### config.mk
export PLATFORM = ihp-sg13g2
export DESIGN_NAME = any1_bitfield_arb_flat
export DESIGN_NICKNAME = d
export VERILOG_FILES = /design/src/rtl/any1_bitfield_arb_if.sv /design/src/rtl/any1_bitfield_arb.sv /design/src/flat_wrapper.sv
export SDC_FILE = /design/constraint.sdc
export NUM_CORES = 1
export LEC_CHECK = 0
export BUFFER_PORTS_ARGS = -buffer_cell sg13g2_buf_2
export CAP_MARGIN = 20
export CORE_MARGIN = 20
export CORE_UTILIZATION = 35
export CTS_BUF_LIST = sg13g2_buf_8
export DETAILED_ROUTE_END_ITERATION = 7
export GPL_TIMING_DRIVEN = 0
export PLACE_DENSITY = 0.76
export SETUP_SLACK_MARGIN = 0.05
export SLEW_MARGIN = 20
export SYNTH_ARGS = -nofsm -noshare
export SYNTH_HDL_FRONTEND = slang
export SYNTH_SLANG_ARGS = --single-unit
export TNS_END_PERCENT = 100
### constraint.sdc
create_clock -name clk_i -period 0.9 [get_ports clk_i]
set_input_delay 0.18 -clock clk_i [delete_from_list [all_inputs] [get_ports clk_i]]
set_output_delay 0.18 -clock clk_i [all_outputs]
set_load 0.02 [all_outputs]
### src/rtl/any1_bitfield_arb_if.sv
// Signal bundle between the issue ports, the bitfield arbiter and the shared bitfield unit.
// slave = arbiter side, master = issue logic / bitfield unit side.
interface any1_bitfield_arb_if #(
  parameter int NREQ   = 2,
  parameter int DWIDTH = 64,
  parameter int TAGW   = 6
);
  localparam int IDW = (NREQ > 1) ? $clog2(NREQ) : 1;

  logic [NREQ-1:0]        req_valid_i;
  logic [NREQ-1:0]        req_ready_o;
  logic [NREQ*3-1:0]      req_op_i;
  logic [NREQ*DWIDTH-1:0] req_a_i;
  logic [NREQ*DWIDTH-1:0] req_b_i;
  logic [NREQ*DWIDTH-1:0] req_c_i;
  logic [NREQ*DWIDTH-1:0] req_d_i;
  logic [NREQ*TAGW-1:0]   req_tag_i;

  logic [2:0]             bf_op_o;
  logic [DWIDTH-1:0]      bf_a_o;
  logic [DWIDTH-1:0]      bf_b_o;
  logic [DWIDTH-1:0]      bf_c_o;
  logic [DWIDTH-1:0]      bf_d_o;
  logic [DWIDTH-1:0]      bf_res_i;

  logic                   rsp_valid_o;
  logic                   rsp_ready_i;
  logic [IDW-1:0]         rsp_id_o;
  logic [TAGW-1:0]        rsp_tag_o;
  logic [DWIDTH-1:0]      rsp_res_o;
  logic                   rsp_err_o;
  logic                   busy_o;

  modport slave (
    input  req_valid_i, req_op_i, req_a_i, req_b_i, req_c_i, req_d_i, req_tag_i,
    input  bf_res_i, rsp_ready_i,
    output req_ready_o, bf_op_o, bf_a_o, bf_b_o, bf_c_o, bf_d_o,
    output rsp_valid_o, rsp_id_o, rsp_tag_o, rsp_res_o, rsp_err_o, busy_o
  );

  modport master (
    output req_valid_i, req_op_i, req_a_i, req_b_i, req_c_i, req_d_i, req_tag_i,
    output bf_res_i, rsp_ready_i,
    input  req_ready_o, bf_op_o, bf_a_o, bf_b_o, bf_c_o, bf_d_o,
    input  rsp_valid_o, rsp_id_o, rsp_tag_o, rsp_res_o, rsp_err_o, busy_o
  );
endinterface

### src/rtl/any1_bitfield_arb.sv
// Round-robin arbiter feeding one shared combinational bitfield unit through an
// issue register (S1, drives bf_*) and a result register (S2, drives rsp_*).
module any1_bitfield_arb #(
  parameter int NREQ   = 2,
  parameter int DWIDTH = 64,
  parameter int TAGW   = 6
) (
  input  logic               clk_i,
  input  logic               rst_ni,
  input  logic               flush_i,
  any1_bitfield_arb_if.slave bus
);
  localparam int         IDW        = (NREQ > 1) ? $clog2(NREQ) : 1;
  localparam logic [2:0] OP_ILLEGAL = 3'd7;

  logic              s1_v;
  logic              s2_v;
  logic              adv1;
  logic              adv2;
  logic              any_req;
  logic              accept;
  logic [IDW-1:0]    rr_q;
  logic [IDW-1:0]    win;
  logic [TAGW-1:0]   s1_tag;
  logic [IDW-1:0]    s1_id;

  logic [2:0]        op_arr  [NREQ];
  logic [DWIDTH-1:0] a_arr   [NREQ];
  logic [DWIDTH-1:0] b_arr   [NREQ];
  logic [DWIDTH-1:0] c_arr   [NREQ];
  logic [DWIDTH-1:0] d_arr   [NREQ];
  logic [TAGW-1:0]   tag_arr [NREQ];

  for (genvar g = 0; g < NREQ; g++) begin : g_unpack
    assign op_arr[g]  = bus.req_op_i[g*3 +: 3];
    assign a_arr[g]   = bus.req_a_i[g*DWIDTH +: DWIDTH];
    assign b_arr[g]   = bus.req_b_i[g*DWIDTH +: DWIDTH];
    assign c_arr[g]   = bus.req_c_i[g*DWIDTH +: DWIDTH];
    assign d_arr[g]   = bus.req_d_i[g*DWIDTH +: DWIDTH];
    assign tag_arr[g] = bus.req_tag_i[g*TAGW +: TAGW];
  end

  // Pipeline advance: S2 can take new data when empty or being drained,
  // S1 when empty or when it can move into S2.
  assign adv2 = !s2_v || bus.rsp_ready_i;
  assign adv1 = !s1_v || adv2;

  always_comb begin : arbitrate
    logic [IDW-1:0] cand;
    win     = '0;
    any_req = 1'b0;
    cand    = '0;
    for (int unsigned k = 0; k < NREQ; k++) begin
      cand = IDW'((k + 32'(rr_q)) % 32'(NREQ));
      if (!any_req && bus.req_valid_i[cand]) begin
        any_req = 1'b1;
        win     = cand;
      end
    end
  end

  // Ready is built from stage occupancy and valids only, never from its own value.
  assign accept = any_req && adv1 && !flush_i && rst_ni;

  always_comb begin : grant
    bus.req_ready_o = '0;
    if (accept) begin
      bus.req_ready_o[win] = 1'b1;
    end
  end

  always_ff @(posedge clk_i or negedge rst_ni) begin : rr_reg
    if (!rst_ni) begin
      rr_q <= '0;
    end else if (accept) begin
      rr_q <= (win == IDW'(NREQ - 1)) ? '0 : win + IDW'(1);
    end
  end

  always_ff @(posedge clk_i or negedge rst_ni) begin : s1_reg
    if (!rst_ni) begin
      s1_v        <= 1'b0;
      s1_tag      <= '0;
      s1_id       <= '0;
      bus.bf_op_o <= '0;
      bus.bf_a_o  <= '0;
      bus.bf_b_o  <= '0;
      bus.bf_c_o  <= '0;
      bus.bf_d_o  <= '0;
    end else begin
      if (flush_i) begin
        s1_v <= 1'b0;
      end else if (accept) begin
        s1_v <= 1'b1;
      end else if (adv2) begin
        s1_v <= 1'b0;
      end
      // Operands only change on accept so the unit sees stable inputs while idle.
      if (accept) begin
        s1_tag      <= tag_arr[win];
        s1_id       <= win;
        bus.bf_op_o <= op_arr[win];
        bus.bf_a_o  <= a_arr[win];
        bus.bf_b_o  <= b_arr[win];
        bus.bf_c_o  <= c_arr[win];
        bus.bf_d_o  <= d_arr[win];
      end
    end
  end

  always_ff @(posedge clk_i or negedge rst_ni) begin : s2_reg
    if (!rst_ni) begin
      s2_v          <= 1'b0;
      bus.rsp_id_o  <= '0;
      bus.rsp_tag_o <= '0;
      bus.rsp_res_o <= '0;
      bus.rsp_err_o <= 1'b0;
    end else begin
      if (flush_i) begin
        s2_v <= 1'b0;
      end else if (s1_v && adv2) begin
        s2_v <= 1'b1;
      end else if (bus.rsp_ready_i) begin
        s2_v <= 1'b0;
      end
      if (!flush_i && s1_v && adv2) begin
        bus.rsp_id_o  <= s1_id;
        bus.rsp_tag_o <= s1_tag;
        bus.rsp_err_o <= (bus.bf_op_o == OP_ILLEGAL);
        bus.rsp_res_o <= (bus.bf_op_o == OP_ILLEGAL) ? '0 : bus.bf_res_i;
      end
    end
  end

  assign bus.rsp_valid_o = s2_v;
  assign bus.busy_o      = s1_v || s2_v;

endmodule

### src/flat_wrapper.sv
// flat-port wrapper written by rule: the top's interface ports become plain ports
module any1_bitfield_arb_flat 
#(
  parameter int NREQ   = 2,
  parameter int DWIDTH = 64,
  parameter int TAGW   = 6
)
  (clk_i, rst_ni, flush_i, bus_req_valid_i, bus_req_op_i, bus_req_a_i, bus_req_b_i, bus_req_c_i, bus_req_d_i, bus_req_tag_i, bus_bf_res_i, bus_rsp_ready_i, bus_req_ready_o, bus_bf_op_o, bus_bf_a_o, bus_bf_b_o, bus_bf_c_o, bus_bf_d_o, bus_rsp_valid_o, bus_rsp_id_o, bus_rsp_tag_o, bus_rsp_res_o, bus_rsp_err_o, bus_busy_o);
  any1_bitfield_arb_if #(.NREQ(NREQ), .DWIDTH(DWIDTH), .TAGW(TAGW)) bus_i ();
  input  logic clk_i;
  input  logic rst_ni;
  input  logic flush_i;
  input wire logic [$bits(bus_i.req_valid_i)-1:0] bus_req_valid_i;
  input wire logic [$bits(bus_i.req_op_i)-1:0] bus_req_op_i;
  input wire logic [$bits(bus_i.req_a_i)-1:0] bus_req_a_i;
  input wire logic [$bits(bus_i.req_b_i)-1:0] bus_req_b_i;
  input wire logic [$bits(bus_i.req_c_i)-1:0] bus_req_c_i;
  input wire logic [$bits(bus_i.req_d_i)-1:0] bus_req_d_i;
  input wire logic [$bits(bus_i.req_tag_i)-1:0] bus_req_tag_i;
  input wire logic [$bits(bus_i.bf_res_i)-1:0] bus_bf_res_i;
  input wire logic [$bits(bus_i.rsp_ready_i)-1:0] bus_rsp_ready_i;
  output wire logic [$bits(bus_i.req_ready_o)-1:0] bus_req_ready_o;
  output wire logic [$bits(bus_i.bf_op_o)-1:0] bus_bf_op_o;
  output wire logic [$bits(bus_i.bf_a_o)-1:0] bus_bf_a_o;
  output wire logic [$bits(bus_i.bf_b_o)-1:0] bus_bf_b_o;
  output wire logic [$bits(bus_i.bf_c_o)-1:0] bus_bf_c_o;
  output wire logic [$bits(bus_i.bf_d_o)-1:0] bus_bf_d_o;
  output wire logic [$bits(bus_i.rsp_valid_o)-1:0] bus_rsp_valid_o;
  output wire logic [$bits(bus_i.rsp_id_o)-1:0] bus_rsp_id_o;
  output wire logic [$bits(bus_i.rsp_tag_o)-1:0] bus_rsp_tag_o;
  output wire logic [$bits(bus_i.rsp_res_o)-1:0] bus_rsp_res_o;
  output wire logic [$bits(bus_i.rsp_err_o)-1:0] bus_rsp_err_o;
  output wire logic [$bits(bus_i.busy_o)-1:0] bus_busy_o;
  assign bus_i.req_valid_i = bus_req_valid_i;
  assign bus_i.req_op_i = bus_req_op_i;
  assign bus_i.req_a_i = bus_req_a_i;
  assign bus_i.req_b_i = bus_req_b_i;
  assign bus_i.req_c_i = bus_req_c_i;
  assign bus_i.req_d_i = bus_req_d_i;
  assign bus_i.req_tag_i = bus_req_tag_i;
  assign bus_i.bf_res_i = bus_bf_res_i;
  assign bus_i.rsp_ready_i = bus_rsp_ready_i;
  assign bus_req_ready_o = bus_i.req_ready_o;
  assign bus_bf_op_o = bus_i.bf_op_o;
  assign bus_bf_a_o = bus_i.bf_a_o;
  assign bus_bf_b_o = bus_i.bf_b_o;
  assign bus_bf_c_o = bus_i.bf_c_o;
  assign bus_bf_d_o = bus_i.bf_d_o;
  assign bus_rsp_valid_o = bus_i.rsp_valid_o;
  assign bus_rsp_id_o = bus_i.rsp_id_o;
  assign bus_rsp_tag_o = bus_i.rsp_tag_o;
  assign bus_rsp_res_o = bus_i.rsp_res_o;
  assign bus_rsp_err_o = bus_i.rsp_err_o;
  assign bus_busy_o = bus_i.busy_o;
  any1_bitfield_arb #(.NREQ(NREQ), .DWIDTH(DWIDTH), .TAGW(TAGW)) u_core (.clk_i(clk_i), .rst_ni(rst_ni), .flush_i(flush_i), .bus(bus_i));
endmodule
# [Word-level counts from Yosys, hierarchy flattened]
# Index checks and enable logic that the tools add are counted.
[op_classes] add_sub_neg=2 n_lt_le_gt_ge=5 eq_ne=1 muxes=37 bitwise_logic=1 n_reduce_logical=17
[op_table] operator="2-to-1 mux 64 bit" n=13
[op_table] operator="2-to-1 mux 6 bit" n=3
[op_table] operator="2-to-1 mux 1 bit" n=16
[op_table] operator="2-to-1 mux 3 bit" n=3
[op_table] operator="logical AND 1 bit" n=8
[op_table] operator="< comparator 1 x 2 -> 1 bit (second input constant)" n=3
[op_table] operator="nonzero test 3 bit" n=2
[op_table] operator="logical NOT 1 bit" n=4
[op_table] operator="== test 3 bit (second input constant)" n=1
[op_table] operator="logical OR 1 bit" n=3
[op_table] operator=">= comparator 2 bit (second input constant)" n=1
[op_table] operator="2-to-1 mux 2 bit" n=1
[op_table] operator="inverter 1 -> 2 bit" n=1
[op_table] operator="adder 1 bit (first input constant)" n=1
[op_table] operator="adder 1 bit (second input constant)" n=1
[op_table] operator="demux 1 bit (select 1 bit)" n=1
[op_table] operator=">= comparator 1 bit (second input constant)" n=1
[totals] ff_bits=341

# [Logic depth before layout (Yosys ltp)]
# Gate-level depths: netlist of run 1.
[logic_depth] depth_word=11 ltp_mapped=7 depth_no_buf=4

# [Worst setup path before layout of run 1]
# OpenSTA, ideal clock, no wires.
[synth_timing] kind="reg-to-output" startpoint="register u_core.s2_v (netlist: u_core.bus.rsp_valid_o)" endpoint="output bus_req_ready_o[0]" arrival_ns=0.897 required_ns=0.720 path_slack_ns=-0.177 path_stages_with_launch=7 n_path_buf=3 path_cell_list="dfrbpq_1 -> nand3b_1 -> and4_2 -> buf_16 -> buf_16 -> buf_16 -> and2_1"
[synth_between] elab_chain_len=7
[synth_rtl] item="start, declared" line_no="any1_bitfield_arb.sv:17" source="logic s2_v;"
[synth_rtl] item="start signal, assigned" line_no="any1_bitfield_arb.sv:113" source="s2_v <= 1'b0;"
[synth_rtl] item="start signal, assigned" line_no="any1_bitfield_arb.sv:120" source="s2_v <= 1'b0;"
[synth_rtl] item="start signal, assigned" line_no="any1_bitfield_arb.sv:122" source="s2_v <= 1'b1;"
[synth_rtl] item="logical NOT 1 bit" line_no="any1_bitfield_arb.sv:45" source="assign adv2 = !s2_v || bus.rsp_ready_i;"
[synth_rtl] item="logical OR 1 bit" line_no="any1_bitfield_arb.sv:45"
[synth_rtl] item="logical OR 1 bit" line_no="any1_bitfield_arb.sv:46" source="assign adv1 = !s1_v || adv2;"
[synth_rtl] item="logical AND 1 bit (3 in series)" line_no="any1_bitfield_arb.sv:63" source="assign accept = any_req && adv1 && !flush_i && rst_ni;"
[synth_rtl] item="2-to-1 mux 2 bit" line_no="any1_bitfield_arb.sv:67" source="if (accept) begin"
[synth_rtl] item="end, declared" line_no="flat_wrapper.sv:22" source="output wire logic [$bits(bus_i.req_ready_o)-1:0] bus_req_ready_o;"
# Every way passes these cells.

# [Worst setup path after layout of run 1]
[layout_timing] startpoint="register u_core.s1_v" endpoint="register, netlist name u_core.bus.bf_c_o[36]"
[layout_between] elab_chain_len=5
[layout_rtl] item="start, declared" line_no="any1_bitfield_arb.sv:16" source="logic s1_v;"
[layout_rtl] item="start signal, assigned" line_no="any1_bitfield_arb.sv:82" source="s1_v <= 1'b0;"
[layout_rtl] item="start signal, assigned" line_no="any1_bitfield_arb.sv:92" source="s1_v <= 1'b0;"
[layout_rtl] item="start signal, assigned" line_no="any1_bitfield_arb.sv:94" source="s1_v <= 1'b1;"
[layout_rtl] item="logical NOT 1 bit" line_no="any1_bitfield_arb.sv:46"
[layout_rtl] item="logical OR 1 bit" line_no="any1_bitfield_arb.sv:46"
[layout_rtl] item="logical AND 1 bit (3 in series)" line_no="any1_bitfield_arb.sv:63"
# Every way passes these cells.
# A chain may end at the register's enable or synchronous reset.

==> impl_metrics.csv, run 1 <==
group,metric,value,unit
outcome,outcome,"finished, violations left",
outcome,violations,"setup timing",
timing,fmax,669,MHz
cts,clock_latency,320,ps
logic_synthesis,seq_area_frac_synth,55.1,%
logic_synthesis,synth_cell_type_count,21,
cts,clock_sinks,341,
cts,clockRootBuffer,"buf_8",
timing,skew,11.9,ps
layout,most-common-layout-cells,"buf_2 (939), mux2_1 (534), dfrbpq_1 (339), buf_16 (147), buf_8 (126)",
grt,track_usage,11.7,%
logic_synthesis,synth_area,0.0303,sq mm
timing,setup_viol,397,
routing,vias,14000,
layout,syn_to_final_growth,54.9,%
layout,layout_commonest_cell,"buf_2",
cts,tritoncts,"built",
routing,wl,106000,microns
grt,grt_pass1_vias,15000,
timing,fin_crit_sh,166,%
logic_synthesis,syn-instance-count,1105,
cts,htreeDepth,3,
pwr,power.density,1020,mW/mm^2
routing,vias_per_cell,6.00,
grt,grt_pass1_wl,141000,microns
timing,whs,60.5,ps
worst_setup_path,worstSetupPathType,"reg -> reg",
layout,fillers,4158,
routing,dr.pass1.iters,4,
routing,wire_per_inst,45.6,microns
routing,drc_errors,0,
worst_hold_path,min_from,"bus_bf_res_i[55]",
floorplanning,dieHeight,334,microns
routing,ant_nets,0,
timing,worst_slack,-596,ps
placed_design,place_congestion,0.659,
worst_setup_path,crit_slowest_cell,"dfrbpq_2",
timing,maxSlewViolCount,0,
floorplanning,tapCellCount,0,
cts,clock_path_buffers,3,
placed_design,dp.final_hpwl,88000,microns
logic_synthesis,ys_ff_latch,341,
worst_setup_path,crit_chain,"nand3b_1, and4_2, buf_16, buf_2, buf_16, buf_16, buf_16, buf_16, buf_16, buf_16, buf_16, buf_16, mux2_1",
cts,cts_buffers,52,
floorplanning,die_w,334,microns
worst_setup_path,worstReg2RegStart,"u_core.s1_v",
worst_setup_path,path_delay_family,"buffers and inverters",
floorplanning,fp-row-count,77,
placed_design,io_buffers,934,
routing,dr.first_iter.drc_count,841,
logic_synthesis,synth_top_area_share,55.1,%
worst_setup_path,end_kind,"register",
cts,clk_pin_slew,40,ps
layout,final_nets,2932,
worst_setup_path,slowest_delay,190,ps
run,maxCapViolCount,0,
timing,period_minus_slack,1500,ps
worst_setup_path,cp.arrival,1690,ps
grt,grt_max_degree,11,
floorplanning,die_area,0.112,sq mm
timing,drv_fanout,0,
worst_setup_path,path_max_fanout,8,
grt,antenna_found_initial,0,
logic_synthesis,synth.area.top_cells,"dfrbpq_1 (55%), mux2_1 (32%), buf_16 (4.5%)",
timing,rsz0062_at_grt,"true",
timing,maxSlewHeadroom,89.5,%
logic_synthesis,yosysWarnings,1,
logic_synthesis,syn_nets,1705,
logic_synthesis,avgSynthCellArea,27.5,sq um
floorplanning,boundaryPins,935,
timing,fin_setup_tns,-151600,ps
worst_setup_path,r2r_slack,-600,ps
worst_hold_path,holdCritPathClass,"in -> reg",
placed_design,placed_cell_area,0.0401,sq mm
floorplanning,core_area,0.0855,sq mm
worst_setup_path,worstSetupStartpoint,"u_core.s1_v",
layout,post-route-util,54.9,%
pwr,vdd_drop_max,16.4,mV
worst_setup_path,critPathBufInv,10,
timing,final-hold-violation-count,0,
logic_synthesis,synth_top_area_cell,"dfrbpq_1",
worst_setup_path,crit_path_frequent_cell,"buf_16",
worst_setup_path,startpoint_type,"register",
pwr,p_leak,2990,nW
grt,overflow,0,
layout,final_area,0.0470,sq mm
floorplanning,initial_core_util,35.5,%
layout,drive_above_1_share,52.6,%
layout,antenna_cells,0,
timing,worst_pin_slew,263,ps
worst_setup_path,required,1090,ps
## final timing paths
| check | endpoint | cells past startpoint |
|---|---|---|
| max in group asynchronous | u_core.bus.bf_b_o[58] | 5 |
| min in group asynchronous | u_core.bus.bf_a_o[63] | 2 |
| min reg2reg | u_core.bus.rsp_err_o | 2 |
| max reg2reg | u_core.bus.bf_c_o[36] | 13 |
| max | u_core.bus.bf_c_o[36] | 13 |
| min | u_core.bus.rsp_res_o[55] | 2 |
## state kept, by name, indices dropped and copies added (netlist names), 3 cells and up
signal	flops
u_core.s1_tag	6
u_core.bus.bf_a_o	64
u_core.bus.bf_b_o	64
u_core.bus.bf_d_o	64
u_core.bus.rsp_tag_o	6
u_core.bus.bf_c_o	64
u_core.bus.rsp_res_o	64
u_core.bus.bf_op_o	3
## cell usage after synthesis
library cell  number
nand4_1            2
mux2_1           537
nand3_1            1
nor2_1             1
and4_2             1
nand2b_1           1
inv_2              1
buf_8             33
a21o_1            65
buf_16            30
or2_1              2
buf_2              9
nand3b_1           1
nor2b_1           64
o21ai_1            3
inv_1              4
buf_4              4
and2_1             2
a21oi_1            2
and3_1             1
dfrbpq_1         341
## worst reg2reg max path, delay by kind of cell (launching register included)
family	cells	stage delay (ps)
mux	1	130
simple gates	2	250
flops	1	190
buf+inv	10	810
## metal layers
metal	global-route usage [%]	share of wire [%]	up-vias	wire (microns)
Metal5	0	0.090	-	96
Metal4	0.497	3.3	6	3480
Metal3	19.3	45	346	48300
Metal2	27.8	51	6927	54600
Metal1	-	-	6740	-
## stage by stage
step	power (mW)	worst slack, ps	cells
2_1_floorplan	31.9	-112	1105
3_3_place_gp	37.6	-4130	2039
3_5_place_dp	37.7	-2130	2170
4_1_cts	47.4	-610	2295
5_1_grt	49.5	-701	2336
6_report	48.1	-596	2336
## power breakdown
part | total [mW] | internal, mW | switching [mW]
Sequential | 26.1 | 24.8 | 1.30
Clock | 8.70 | 4.74 | 3.95
Combinational | 13.3 | 7.22 | 6.12
Total | 48.1 | 36.7 | 11.4
## cells by family (layout without fill, tap and decap cells)
group,Yosys count,count (layout),synth area share (%)
AOI/OAI and AO/OA,70,70,2.87
buffers and inverters,81,1312,7.61
DFF,341,341,55.1
muxes,537,537,32.1
and+or+nand+nor,76,76,2.33
## final cells by class
class / count / area [sq um] / share of cell area, %
multi-input cells: 683 / 11300 / 24.1
flip-flops and latches: 341 / 16700 / 35.6
clock buffers: 58 / 1370 / 2.91
repair buffers: 1185 / 15000 / 31.9
plain buffers: 64 / 2530 / 5.38
inverters: 5 / 39.9 / 0.0850
## timing repair
item                                   CTS  global route
hold buffers                             1             0
gates resized for setup                333           149
pin swaps                                4             4
endpoints found under the hold margin    2             0
setup endpoints to repair              727           733
setup buffers                           70            56
No activity file was read; power rests on OpenSTA's default activity.
==> run 2, diff against run 1 <==
--- a/config.mk
+++ b/config.mk
@@ -12,7 +12,7 @@
 export CTS_BUF_LIST = sg13g2_buf_8
 export DETAILED_ROUTE_END_ITERATION = 7
 export GPL_TIMING_DRIVEN = 0
-export PLACE_DENSITY = 0.76
+export PLACE_DENSITY = 0.73
 export SETUP_SLACK_MARGIN = 0.05
 export SLEW_MARGIN = 20
 export SYNTH_ARGS = -nofsm -noshare
==> constraint.sdc (replaced) <==
create_clock -name clk_i -period 1.45 [get_ports clk_i]
set_input_delay 0.29 -clock clk_i [delete_from_list [all_inputs] [get_ports clk_i]]
set_output_delay 0.29 -clock clk_i [all_outputs]
set_load 0.02 [all_outputs]
==> run 2 against run 1 <==
  * The run now ends clean
  * Wire length decreased by 2.5%
  * Critical path depth decreased by 6
  * Sequential share of layout area increased by 3.6 points
  * Design area decreased by 9.3%
  * Total power decreased by 40%
  * Global-route usage decreased by 0.093 points
  * Sequential power decreased by 38%
  * Via count decreased by 3.1%
  * Clock power decreased by 39%
  * Setup slack improved by 600 ps
  * Critical path type is now reg -> out
  * Clock-buffer cell count decreased by 1
  * Register-to-register slack improved by 630 ps
==> impl_metrics.csv, run 2 (synthesis gave the netlist of run 1 again) <==
group,metric,value,unit
floorplanning,dieHeight,334,microns
routing,vias_per_cell,5.98,
layout,antenna_cells,0,
worst_setup_path,critPathBufInv,4,
placed_design,dp.final_hpwl,88700,microns
grt,overflow,0,
timing,worst_pin_slew,263,ps
layout,most-common-layout-cells,"buf_2 (963), mux2_1 (531), dfrbpq_1 (339), buf_8 (118), buf_1 (91)",
layout,drive_above_1_share,51.2,%
placed_design,io_buffers,934,
pwr,power.density,675,mW/mm^2
cts,clockRootBuffer,"buf_8",
routing,wire_per_inst,45.7,microns
timing,whs,112,ps
routing,vias,13600,
timing,final-hold-violation-count,0,
outcome,outcome,"completed",
timing,maxSlewViolCount,0,
timing,period_minus_slack,1440,ps
worst_setup_path,crit_path_frequent_cell,"buf_16",
layout,layout_commonest_cell,"buf_2",
grt,track_usage,11.6,%
routing,route.metal4.wl,1670,microns
grt,grt_pass1_vias,15200,
routing,dr.pass1.iters,5,
worst_hold_path,holdCritPathClass,"in -> reg",
worst_setup_path,required,1160,ps
layout,final_nets,2869,
floorplanning,boundaryPins,935,
layout,syn_to_final_growth,40.5,%
placed_design,place_congestion,0.668,
floorplanning,die_w,334,microns
worst_setup_path,crit_chain,"nand3b_1, and4_2, buf_16, buf_16, buf_16, and2_1, buf_8",
routing,wl,104000,microns
pwr,p_total,28.8,mW
worst_setup_path,rr_worst_depth,9,
timing,skew,15.2,ps
worst_setup_path,path_delay_family,"simple AND/OR/NAND/NOR gates",
pwr,p_leak,3100,nW
cts,tritoncts,"built",
routing,dr.first_iter.drc_count,687,
routing,ant_nets,0,
cts,clk_pin_slew,40,ps
run,maxCapViolCount,0,
floorplanning,tapCellCount,0,
floorplanning,core_area,0.0855,sq mm
grt,antenna_found_initial,0,
worst_setup_path,cp.arrival,1150,ps
routing,wl_metal3,50800,microns
timing,fmax,693,MHz
layout,fillers,4557,
floorplanning,fp-row-count,77,
timing,drv_fanout,0,
worst_setup_path,slowest_delay,200,ps
cts,clock_sinks,341,
floorplanning,initial_core_util,35.5,%
grt,grt_max_degree,11,
grt,grt_pass1_wl,140000,microns
routing,drc_errors,0,
timing,rsz0062_at_grt,"true",
routing,metal2Wirelength,51400,microns
layout,final_area,0.0426,sq mm
worst_setup_path,path_max_fanout,3,
worst_hold_path,hold_depth,2,
cts,clock_latency,310,ps
worst_setup_path,crit_slowest_cell,"and4_2",
timing,fin_setup_tns,0,ps
worst_setup_path,end_kind,"output port",
cts,cts_buffers,52,
worst_setup_path,startpoint_type,"register",
floorplanning,die_area,0.112,sq mm
pwr,vdd_drop_max,16.6,mV
cts,clock_path_buffers,3,
worst_setup_path,worstSetupPathType,"reg -> out",
timing,fin_crit_sh,99.6,%
timing,setup_viol,0,
cts,htreeDepth,3,
placed_design,placed_cell_area,0.0397,sq mm
worst_setup_path,worstSetupPathDepth,7,
timing,maxSlewHeadroom,89.5,%
run 2: timing repair:
action,in CTS,in global routing
pin swaps,6,5
endpoints found under the setup margin,332,284
setup buffers,32,16
resized for setup,147,65
hold buffers,0,0
run 2: area by class of cell:
cell class	count	area, sq um	area share [%]
Clock buffer	57	1340	3.15
Timing Repair Buffer	1110	10800	25.4
Clock inverter	2	12.7	0.0298
Inverter	5	29.0	0.0681
Buffer	76	2360	5.53
Multi-Input combinational cell	683	11300	26.6
Sequential cell	341	16700	39.2
run 2: where the power goes:
part,total (mW),internal (mW),switching [mW]
registers,16.2,15.4,0.784
clock network,5.28,2.90,2.38
logic,7.35,3.73,3.61
total,28.8,22.0,6.78
run 2: final timing paths:
path,start,end,slack [ps]
worst max-delay path,u_core.s1_v,bus_req_ready_o[0],6
worst min-delay path,flush_i,u_core.bus.rsp_valid_o,110
worst max register to register,u_core.s1_v,u_core.bus.bf_d_o[54],30
worst min register to register,u_core.bus.rsp_err_o,u_core.bus.rsp_err_o,310
max in group asynchronous,rst_ni,u_core.bus.bf_b_o[55],60
min in group asynchronous,rst_ni,u_core.bus.bf_d_o[44],450
run 2: layer usage:
| layer | track usage [%] | up-vias | part of all wire (%) |
|---|---|---|---|
| Metal3 | 20.6 | 250 | 49 |
| Metal4 | 0.0948 | 4 | 1.6 |
| Metal2 | 26.1 | 6753 | 49 |
| Metal5 | 0 | - | 0.019 |
| Metal1 | - | 6583 | - |
run 2: through the flow:
step	setup WS (ps)	util, %	std cells
after global placement	-4140	45.4	2039
after floorplan	198	-	1105
after global routing	-98.3	49.8	2274
after CTS	-192	49.4	2259
after detailed placement	-1880	46.5	2168
final	6.31	49.8	2274
